## src/rtl/exception_controller.sv

```systemverilog
// Exception sequencer for the single-cycle MIPS core: latches three edge-triggered
// sources, takes them by fixed priority, saves/restores the PC and guards handlers with a watchdog.
module exception_controller #(
   parameter logic [31:0] HANDLER_BASE = 32'h0000_0800,
   parameter int          VEC_SHIFT    = 7,
   parameter int          TIMEOUT      = 1024
) (
   input  logic        clk,
   input  logic        reset,
   input  logic        expsrc0,
   input  logic        expsrc1,
   input  logic        expsrc2,
   input  logic [31:0] pc_next,
   input  logic        eret,
   input  logic        mask_we,
   input  logic [2:0]  mask_wdata,
   output logic        pc_redirect,
   output logic [31:0] redirect_pc,
   output logic [31:0] epc,
   output logic [1:0]  cause,
   output logic        in_service,
   output logic [2:0]  pending,
   output logic [2:0]  mask,
   output logic [10:0] cnt_exc,
   output logic        spurious_eret,
   output logic        wdog_fire
);

   localparam int              WD_W    = (TIMEOUT > 2) ? $clog2(TIMEOUT) : 1;
   localparam logic [WD_W-1:0] WD_LAST = WD_W'(TIMEOUT - 1);

   typedef enum logic {RUN, SERVICE} state_t;

   state_t          state;
   logic [2:0]      prev;
   logic [WD_W-1:0] wdog_cnt;

   logic [2:0]  src;
   logic [2:0]  rise;
   logic [2:0]  eligible;
   logic [1:0]  winner;
   logic [2:0]  winner_onehot;
   logic        take;
   logic        timeout;
   logic        ret;

   assign src      = {expsrc2, expsrc1, expsrc0};
   assign rise     = src & ~prev;
   assign eligible = pending & ~mask;

   always_comb begin
      winner        = 2'd0;
      winner_onehot = 3'b000;
      if (eligible[0]) begin
         winner        = 2'd0;
         winner_onehot = 3'b001;
      end else if (eligible[1]) begin
         winner        = 2'd1;
         winner_onehot = 3'b010;
      end else if (eligible[2]) begin
         winner        = 2'd2;
         winner_onehot = 3'b100;
      end
   end

   // Redirect decisions use only registered state and eret, never pc_next.
   assign take    = (state == RUN) && (eligible != 3'b000);
   assign timeout = (state == SERVICE) && (wdog_cnt == WD_LAST);
   assign ret     = (state == SERVICE) && (eret || timeout);

   assign pc_redirect = take || ret;
   assign redirect_pc = ret ? epc : HANDLER_BASE + (32'(winner) << VEC_SHIFT);
   assign in_service  = (state == SERVICE);

   always_ff @(posedge clk or posedge reset) begin
      if (reset) begin
         state         <= RUN;
         prev          <= 3'b000;
         pending       <= 3'b000;
         mask          <= 3'b000;
         epc           <= 32'h0;
         cause         <= 2'd0;
         cnt_exc       <= 11'd0;
         wdog_cnt      <= '0;
         spurious_eret <= 1'b0;
         wdog_fire     <= 1'b0;
      end else begin
         prev <= src;
         if (mask_we)
            mask <= mask_wdata;

         // A new edge on the source being taken wins over its clear.
         if (take)
            pending <= (pending & ~winner_onehot) | rise;
         else
            pending <= pending | rise;

         case (state)
            RUN: begin
               if (eret)
                  spurious_eret <= 1'b1;
               if (take) begin
                  epc      <= pc_next;
                  cause    <= winner;
                  cnt_exc  <= cnt_exc + 11'd1;
                  wdog_cnt <= '0;
                  state    <= SERVICE;
               end
            end
            SERVICE: begin
               if (ret) begin
                  state <= RUN;
                  if (!eret)
                     wdog_fire <= 1'b1;
               end else begin
                  wdog_cnt <= wdog_cnt + WD_W'(1);
               end
            end
            default: state <= RUN;
         endcase
      end
   end

endmodule

```

## config.mk

```make
export PLATFORM = asap7
export DESIGN_NAME = exception_controller
export DESIGN_NICKNAME = d
export VERILOG_FILES = /design/src/rtl/exception_controller.sv
export SDC_FILE = /design/constraint.sdc
export NUM_CORES = 1
export LEC_CHECK = 0
export BUFFER_PORTS_ARGS = -buffer_cell BUFx2_ASAP7_75t_R
export CAP_MARGIN = 30
export CORE_MARGIN = 1
export CORE_UTILIZATION = 45
export CORNER = WC
export DETAILED_ROUTE_END_ITERATION = 16
export HOLD_SLACK_MARGIN = 6.0
export PLACE_DENSITY = 0.73
export SYNTH_ARGS = -nofsm -noshare
export SYNTH_HDL_FRONTEND = slang
export SYNTH_SLANG_ARGS = --single-unit
```

## constraint.sdc

```tcl
# times in ps, capacitances in fF
create_clock -name clk -period 820 [get_ports clk]
set_input_delay 82 -clock clk [delete_from_list [all_inputs] [get_ports clk]]
set_output_delay 82 -clock clk [all_outputs]
set_load 10 [all_outputs]
```

# == After elaboration in Yosys (flattened, before gate mapping) ==
# Cells that the tools add are included.
# word_totals
mem_bits_ro,0
wordCells,50
ramBits,0
regBits,67
latchBits,0
output_inout_bits,87
memories,0
input_bits,42
# op_classes
magnitude_cmp,0
bitwise_logic,10
eq_ne,3
n_shift,0
addsub,3
n_reduce_logical,10
div,0
n_mux,14
mul,0
# ops
cell,n
$mux W32,1
$mux W10,2
$pmux W10 S2,1
$add A12 B9 Y13 const A,1
$mux W3,4
$add A11 B1 Y11 const B,1
$add A10 B1 Y10 const B,1
$eq A10 B10 Y1 const B,1
$and A3 B3 Y3,3
$not A3 Y3,3
$mux W2,3
$or A3 B3 Y3,2
$reduce_and A2 Y1,3
$ne A2 B2 Y1 const B,2
$logic_and A1 B1 Y1,3
$reduce_and A3 Y1,1
$reduce_bool A3 Y1,1
$logic_or A1 B1 Y1,2
$mux W1,2
$not A1 Y1,2
$pmux W1 S2,1

# == Logic depth before layout (Yosys ltp) ==
# Gate-level depths: netlist of run 1.
# depth
ltp_word,9
depth_mapped,8
depth_no_buf,5

# == Worst setup path before layout of run 1 ==
# OpenSTA, ideal clock, no wires.
# synth_path
path_kind,reg-to-output
start,register wdog_cnt[3]
end,output redirect_pc[0]
path_stages_with_launch,6
path_buffers,1
arrival_time_ps,398.7
t_required_ps,738.0
path_slack_ps,339.3
cell_sequence,DFFASRHQNx1 OR4x1 OA31x2 NOR2x2 BUFx2 AND2x2
# synth_between
elab_chain_cells,5
# synth_rtl
element,line,rtl
start: declaration,36,logic [WD_W-1:0] wdog_cnt;
start signal: assignment,116,wdog_cnt <= wdog_cnt + WD_W'(1);
$eq A10 B10 Y1,68,assign timeout = (state == SERVICE) && (wdog_cnt == WD_LAST);
$logic_and A1 B1 Y1,68,
$logic_or A1 B1 Y1,69,assign ret = (state == SERVICE) && (eret || timeout);
$logic_and A1 B1 Y1,69,
$mux W32,72,assign redirect_pc = ret ? epc : HANDLER_BASE + (32'(winner) << VEC_SHIFT);
end: declaration,18,"output logic [31:0] redirect_pc,"
# No other way between the ends.

# == Final worst setup path of run 1 ==
# layout_path
start,register wdog_cnt[0]
end,output pc_redirect
# layout_between
elab_chain_cells,5
# layout_rtl
element,line,rtl
$eq A10 B10 Y1,68,
$logic_and A1 B1 Y1,68,
$logic_or A1 B1 Y1,69,
$logic_and A1 B1 Y1,69,
$logic_or A1 B1 Y1,71,assign pc_redirect = take || ret;
end: declaration,17,"output logic pc_redirect,"
# No other way between the ends.

==> results.yml, run 1 <==
outcome:
  status: "finished clean"
setup_path:
  required_ps: 738
  max_stage_delay_ps: 142
  worstSetupPathType: "reg2out"
  endpoint_kind: "output port"
  slowest_stage: "DFFASRHQNx1"
  path_cells: "OR3x1 -> OA31x2 -> NOR2x2 -> OR2x2 -> BUFx2"
  path_max_fanout: 33
  cp.arrival_ps: 609
  worstSetupStartpointType: "register"
sta:
  finalWorstSetupSlack_ps: 129
  min_period_ps: 691
  max_slew.worst_pin.slew_ps: 238
  period_share: 0.843
  final_max_slew_viol_count: 0
  rsz0062_at_grt: "no"
  slew_headroom: 0.256
  hold_viol: 0
  finalSetupTns_ps: 0
  setup_viol: 0
  fmax_mhz: 1450
  finClkSkew_ps: 10.0
detailed_routing:
  wl_m2_um: 414
  wl_m3_um: 507
  wirelength_um: 1100
  dr.first_iter.drc_count: 84
  drc_errors: 0
  vias: 3968
  ant_nets: 0
  drt_first_pass_iters: 4
  wl_per_cell_um: 1.75
  wl_m4_um: 119
  viasPerCell: 6.32
power_and_ir_drop:
  leakagePower_uw: 0.651
  power.density_nw_per_um2: 7570
  finalPower_uw: 497
  vdd_drop_max_v: 0.00413
cts:
  cts_setup_buffers: 0
  cts_buffers: 9
  htreeDepth: 3
  cts_tree: "built"
  path_clk_slew_ps: 50
  numClockSinks: 67
  clk_latency_ps: 96
  cts_resized: 0
  cts_buffer_depth: 2
  cts-root-buf: "BUFx2"
  cts_hold_buffers: 6
floorplan:
  rows: 38
  core_um2: 108
  ios: 129
  die_w_um: 12.6
  die_area_um2: 159
  die_y_um: 12.6
  initial_core_util: 0.469
final_layout:
  layout_common_cells: "BUFx2, INVx1, DFFASRHQNx1, TIEHIx1, OR3x1"
  nets: 589
  final_cell_count_no_fill: 628
  final_cell_area_um2: 65.6
  n_antenna_cell: 0
  syn2layout_area_growth_pct: 29.5
  layout-drive-gt1-share: 0.455
  layout_commonest_cell: "BUFx2"
yosys:
  synth_cells: 354
  synth_seq_area_share: 0.501
  synth-seq-cells: 67
  yosysTopAreaCell: "DFFASRHQNx1"
  syn-cell-area_um2: 50.7
  avgSynthCellArea_um2: 0.143
  synth_cell_types: 33
  ys_top_cells_by_area: "DFFASRHQNx1, OA21x2, OR3x1"
  yosysWarningCount: 1
  synth_top_cell_area_share: 0.501
global_route:
  overflow: 0
  grt_usage: 0.0833
  grt_pass1_vias: 3677
  grt_max_degree: 44
  grt_pass1_wl_um: 1750
placement:
  dp_slack_ps: 242
  dp_hpwl_um: 801
  dp_cells: 606
  gp_congestion: 0.524
  port-buffer-count: 128
  place_area_um2: 63.5
run:
  cap_viol_max_count: 0
worst_hold_path:
  min_path_type: "in2async"
[metal layers]
layer / vias to the layer above / global-route usage / share of wire
M1: 1476 / - / -
M2: 2142 / 0.190 / 0.38
M3: 275 / 0.154 / 0.46
M4: 75 / 0.0323 / 0.11
M5: 0 / 0.0374 / 0.051
M6: 0 / 0 / 0
M7: - / 0 / 0
[worst paths after layout]
kind,start,to,slack (ps),cells after the start
max,wdog_cnt[0]$_DFFE_PP0P_,pc_redirect,129,5
min,reset,epc[0]$_DFFE_PP0P_,18,2
max reg2reg,in_service$_DFF_PP0_,wdog_cnt[6]$_DFFE_PP0P_,336,5
min reg2reg,cause[0]$_DFFE_PP0P_,cause[0]$_DFFE_PP0P_,82,1
max in group asynchronous,reset,cnt_exc[2]$_DFFE_PP0P_,604,3
min in group clk,mask_we,mask[0]$_DFFE_PP0P_,18,3
[final cells by class]
class,count,area [um^2]
timing repair buffer,136,9.91
clock buffer,14,1.52
tie,67,2.93
fill,565,42.4
clock inverter,2,0.160
inverter,71,3.18
sequential,67,25.4
multi-input combinational,195,20.3
tap,76,2.22
[where the power goes]
group          total [uW]  internal [uW]  switching (uW)
clock                51.7           25.6            26.1
sequential            128            111            16.8
combinational         317           94.4             223
[sequential cells by signal, summed over array words and instances, names as in the netlist]
name / count
in_service: 1
prev: 3
epc: 32
spurious_eret: 1
wdog_cnt: 10
pending: 3
wdog_fire: 1
mask: 3
cause: 2
cnt_exc: 11
[cells in the mapped netlist]
master	number
TIEHIx1	1
AND5x1	2
NAND2x1	6
AND2x2	31
INVx3	1
AOI21x1	2
NOR3x1	1
NOR2x1	5
AOI221x1	1
OR4x1	8
AND4x1	3
BUFx2	15
OAI21x1	7
OR5x1	5
OA222x2	1
AO222x2	1
AO221x2	2
OA21x2	40
BUFx6f	4
INVx2	1
OA211x2	3
AO21x1	6
AOI211x1	2
DFFASRHQNx1	67
XNOR2x2	11
AND3x1	7
OR2x2	4
NOR2x2	1
INVx1	69
OR3x1	41
OA31x2	2
AO22x1	3
BUFx3	1
[stage by stage]
step,hold WS (ps),utilization
finish,17.6,0.607
global route,8.88,0.607
CTS,17.2,0.607
detailed placement,83.8,0.588
global placement,82.1,0.588
floorplan,63.1,-
[worst max-delay path, delay by kind of cell, from the launching register on]
kind / cells / cell delay (ps)
compound gates: 1 / 61
simple gates: 3 / 247
buf+inv: 1 / 59
flops: 1 / 142
[kinds of logic after synthesis]
| family | synth area share |
|---|---|
| compound gates | 0.159 |
| xor+xnor | 0.0348 |
| other cells | 0.000864 |
| flops | 0.501 |
| simple gates | 0.207 |
| buf+inv | 0.0970 |
(Power assumes the default switching activity.)
==> run 2: changes to the inputs <==
- PLACE_DENSITY: 0.73 -> 0.75
- clock period: 820 -> 550 ps (I/O delays scaled with it)
==> run 2 against run 1 <==
Against the previous run:
- final cell count up 4.9%
- critical path depth stayed put
- combinational power increased by 61%
- register-to-register slack worse by 250 ps
- non-clock buffer count up 30
- first-iteration DRC count is 19% lower
- count of clock-buffer cells in the layout fell by 1
- utilization grew 3.3 points
- critical endpoint is now redirect_pc[15]
- largest power group unchanged
==> results.yml, run 2 (synthesis gave the netlist of run 1 again) <==
worst_hold_path:
  min_path_type: "in2reg"
final_layout:
  layout_common_cells: "BUFx2, INVx1, DFFASRHQNx1, TIEHIx1, OR3x1"
  final_cell_count_no_fill: 659
  n_antenna_cell: 0
  fill_cells: 566
  top_register: "epc"
  largest_reg_flops: 32
  reg_top3: "epc: 32 flops, cnt_exc: 11 flops, wdog_cnt: 10 flops"
  syn2layout_area_growth_pct: 36.7
  multi_input_area_um2: 20.7
  seqCellArea_um2: 25.4
  layout_commonest_cell: "BUFx2"
  nets: 622
  layout-drive-gt1-share: 0.484
sta:
  finClkSkew_ps: 8.65
  hold_viol: 0
  fmax_mhz: 1860
  max_slew.worst_pin.slew_ps: 221
  rsz0062_at_grt: "yes"
  hold_slack_ps: 19.2
  setup_viol: 0
  min_period_ps: 536
  period_share: 0.975
  final_max_slew_viol_count: 0
  slew_headroom: 0.309
  finalWorstSetupSlack_ps: 13.5
global_route:
  grt_max_degree: 46
  grt_usage: 0.0900
  overflow: 0
  grt_pass1_wl_um: 1870
  grt_pass1_vias: 3797
cts:
  path_clk_slew_ps: 48
  cts-root-buf: "BUFx2"
  numClockSinks: 67
  clk_latency_ps: 94
  htreeDepth: 3
  cts_tree: "built"
  cts_buffer_depth: 2
  cts_buffers: 9
detailed_routing:
  wirelength_um: 1210
  dr.first_iter.drc_count: 68
  wl_m2_um: 435
  drc_errors: 0
  viasPerCell: 6.40
  drt_first_pass_iters: 3
  wl_per_cell_um: 1.84
  vias: 4215
  ant_nets: 0
  wl_m4_um: 127
  wl_m3_um: 583
power_and_ir_drop:
  power.density_nw_per_um2: 11000
  leakagePower_uw: 0.735
  vdd_drop_max_v: 0.00563
setup_path:
  worstSetupPathType: "reg2out"
  cp.arrival_ps: 481
  path_max_fanout: 8
  worstSetupStartpointType: "register"
  endpoint_kind: "output port"
  required_ps: 495
placement:
  gp_congestion: 0.571
  dp_cells: 613
  dp_hpwl_um: 830
  port-buffer-count: 128
  dp_slack_ps: 47.0
floorplan:
  rows: 38
  die_area_um2: 159
  ios: 129
  core_um2: 108
  die_w_um: 12.6
  initial_core_util: 0.469
  die_y_um: 12.6
outcome:
  status: "finished clean"
run:
  cap_viol_max_count: 0
==> run 2: cell count changes in the layout (fill, tap and decap cells not counted), sizes merged <==
| cell | before | now |
|---|---|---|
| BUF | 150 | 179 |
| INV | 73 | 72 |
| NOR2 | 6 | 9 |
==> run 2: critical path: stages, from the launching register on <==
cell         delay [ps]
DFFASRHQNx1         109
OR4x1                71
OA31x2               68
NOR2x2               49
AND2x2               45
BUFx4f               40
==> run 2: what timing repair did <==
item | in CTS | in global routing
hold endpoints to repair | 32 | 0
hold buffers | 17 | 0
cloned | 1 | 2
pin swaps | 0 | 8
endpoints found under the setup margin | 32 | 32
setup buffers | 4 | 8
gates resized for setup | 33 | 30
==> run 2: path summary, 6_finish.rpt <==
check                                              from                       to  slack [ps]  cells past startpoint
worst max-delay path            wdog_cnt[6]$_DFFE_PP0P_          redirect_pc[15]          14                      5
worst min register to register     cause[0]$_DFFE_PP0P_     cause[0]$_DFFE_PP0P_          83                      1
worst min-delay path                         pc_next[1]       epc[1]$_DFFE_PP0P_          19                      3
worst max register to register     in_service$_DFF_PP0_  wdog_cnt[4]$_DFFE_PP0P_          85                      5
min in group asynchronous                         reset      epc[12]$_DFFE_PP0P_          26                      3
max in group asynchronous                         reset  wdog_cnt[2]$_DFFE_PP0P_         349                      4
==> run 2: area by class of cell <==
cell class	instances	area share
tie	67	0.0423
tap	76	0.0320
clock inverter	1	0.00105
multi-input combinational	198	0.299
timing repair buffer	166	0.193
clock buffer	13	0.0190
sequential	67	0.367
inverter	71	0.0459
==> run 2: metrics by stage <==
stage | area, um^2 | util | setup TNS [ps] | total power (uW)
after detailed placement | 64.0 | 0.593 | 0 | 671
after CTS | 67.5 | 0.625 | 0 | 750
final | 69.2 | 0.641 | 0 | 764
after global placement | 64.0 | 0.593 | 0 | 667
after global routing | 69.2 | 0.641 | -47.1 | 786
after floorplan | 53.5 | - | 0 | 590
==> run 2: where the power goes <==
group / internal (uW) / switching (uW) / leakage, uW / total, uW
Clock: 31.5 / 36.9 / 0.0223 / 68.4
Combinational: 162 / 348 / 0.548 / 511
Sequential: 165 / 19.4 / 0.164 / 185
Total: 359 / 405 / 0.735 / 764
==> run 2: routing by layer <==
metal	GRT usage	vias up	share of wire
M1	-	1543	-
M5	0.0420	0	0.054
M3	0.173	335	0.48
M7	0	-	0
M6	0	0	0
M2	0.202	2261	0.36
M4	0.0274	76	0.10
==> run 3: changes to the inputs <==
- RECOVER_POWER: default -> 50
==> run 3 against run 2 <==
Against the previous run:
- the run now ends with slew limit unresolved
- power hardly changed
- combinational power hardly changed
- sequential cell count stayed put
- critical path type unchanged
- clock skew hardly changed
- hold slack better by 0.091 ps
- die area stayed put
- clock power hardly changed
- wire length hardly changed
- design area hardly changed
- worst setup slack worse by 0.17 ps
==> results.yml, run 3 (synthesis gave the netlist of run 1 again) <==
detailed_routing:
  wl_m3_um: 585
  wl_m4_um: 126
  wl_m2_um: 435
  dr.first_iter.drc_count: 65
  drt_first_pass_iters: 3
  vias: 4220
  wl_per_cell_um: 1.84
  drc_errors: 0
  ant_nets: 0
  viasPerCell: 6.40
  wirelength_um: 1210
sta:
  finClkSkew_ps: 8.61
  final_max_slew_viol_count: 46
  period_share: 0.976
  min_period_ps: 537
  setup_viol: 0
  hold_viol: 0
  max_slew.worst_pin.slew_ps: 600
  finalWorstSetupSlack_ps: 13.4
  slew_headroom: -0.875
  rsz0062_at_grt: "yes"
  hold_slack_ps: 19.3
  fmax_mhz: 1860
outcome:
  status: "finished, violations left"
  failed_checks: "slew limit"
cts:
  htreeDepth: 3
  cts_buffers: 9
  clk_latency_ps: 94
  path_clk_slew_ps: 47
  cts_buffer_depth: 2
  numClockSinks: 67
  cts-root-buf: "BUFx2"
  cts_tree: "built"
setup_path:
  crit_cells: 5
  critPathTopFamily: "simple AND/OR/NAND/NOR gates"
  endpoint_kind: "output port"
  cp_num_buf_inv: 1
  rrSetupSlack_ps: 87
  path_max_fanout: 8
  cp.arrival_ps: 482
  path_cells: "OR3x1 -> OA31x2 -> NOR2x2 -> AND2x2 -> BUFx4f"
  max_stage_delay_ps: 115
  worstSetupPathType: "reg2out"
  worstSetupStartpointType: "register"
  slowest_stage: "DFFASRHQNx1"
  r2r.worst_path.cells: 5
  required_ps: 495
floorplan:
  core_um2: 108
  rows: 38
  die_w_um: 12.6
  ios: 129
  die_y_um: 12.6
  die_area_um2: 159
  initial_core_util: 0.469
power_and_ir_drop:
  pwr-share-clk: 0.089
  power_frac_comb: 0.668
  power_switching_uw: 405
  leakagePower_uw: 0.733
  power.density_nw_per_um2: 11000
  power_frac_seq: 0.242
  p_int_uw: 359
  vdd_drop_max_v: 0.00563
  swShare: 0.529
final_layout:
  reg_top3: "epc: 32 flops, cnt_exc: 11 flops, wdog_cnt: 10 flops"
  final_cell_count_no_fill: 659
  layout_common_cells: "BUFx2, INVx1, DFFASRHQNx1, TIEHIx1, OR3x1"
  syn2layout_area_growth_pct: 36.6
  largest_reg_flops: 32
  n_antenna_cell: 0
  top_register: "epc"
  finish.utilization: 0.640
  layout-drive-gt1-share: 0.482
  nets: 622
  layout_commonest_cell: "BUFx2"
global_route:
  grt_pass1_vias: 3797
  grt_usage: 0.0900
  grt_pass1_wl_um: 1870
  overflow: 0
  grt_max_degree: 46
run:
  cap_viol_max_count: 0
placement:
  dp_cells: 613
  port-buffer-count: 128
  dp_hpwl_um: 830
  gp_congestion: 0.571
  dp_slack_ps: 47.0
worst_hold_path:
  holdPathStages: 3
  min_path_type: "in2reg"
## run 3: cell count changes in the layout (fill, tap and decap cells not counted)
cell,previous run,this run
INVx3,3,2
INVx1,68,69
BUFx3,11,10
BUFx2,142,143
## run 3: metrics by stage
step	instance area (um^2)	setup TNS (ps)	power, uW
floorplan	53.5	0	590
global placement	64.0	0	667
detailed placement	64.0	0	671
CTS	67.5	0	750
global route	69.2	-47.1	786
finish	69.2	0	764
## run 3: final timing paths
check / end / from
worst max-delay path: redirect_pc[15] / wdog_cnt[8]$_DFFE_PP0P_
worst min-delay path: epc[1]$_DFFE_PP0P_ / pc_next[1]
worst max register to register: wdog_cnt[4]$_DFFE_PP0P_ / in_service$_DFF_PP0_
worst min register to register: cause[0]$_DFFE_PP0P_ / cause[0]$_DFFE_PP0P_
max in group asynchronous: wdog_cnt[2]$_DFFE_PP0P_ / reset
min in group asynchronous: epc[12]$_DFFE_PP0P_ / reset
## run 3: power groups by stage
stage	registers (uW)	logic (uW)	clock network [uW]
finish	185	511	68.4
global route	187	526	72.8
CTS	185	496	69.1
detailed placement	191	480	0
global placement	190	477	0
floorplan	188	402	0
## run 3: metal layers
metal,vias to the layer above,track usage,part of all wire
M3,330,0.173,0.48
M2,2271,0.202,0.36
M5,0,0.0420,0.054
M1,1543,-,-
M6,0,0,0
M7,-,0,0
M4,76,0.0274,0.10
## run 3: area by class of cell
cell class | count | area, um^2
Clock buffer | 13 | 1.31
Tap cell | 76 | 2.22
Tie cell | 67 | 2.93
Multi-Input combinational cell | 198 | 20.7
Fill cell | 567 | 38.9
Clock inverter | 1 | 0.0729
Inverter | 71 | 3.15
Timing Repair Buffer | 166 | 13.4
Sequential cell | 67 | 25.4
## run 3: repair_timing
action,CTS,global route
pin swaps,0,8
resized for setup,33,30
gates cloned,1,2
setup buffers,4,8
hold buffers,17,0
endpoints found under the setup margin,32,32
hold endpoints to repair,32,0
## run 3: worst reg2reg max path, delay by kind of cell (launching register included)
family	cells	stage delay, ps
flops	1	101
simple gates	1	43
buf+inv	1	93
compound gates	3	198
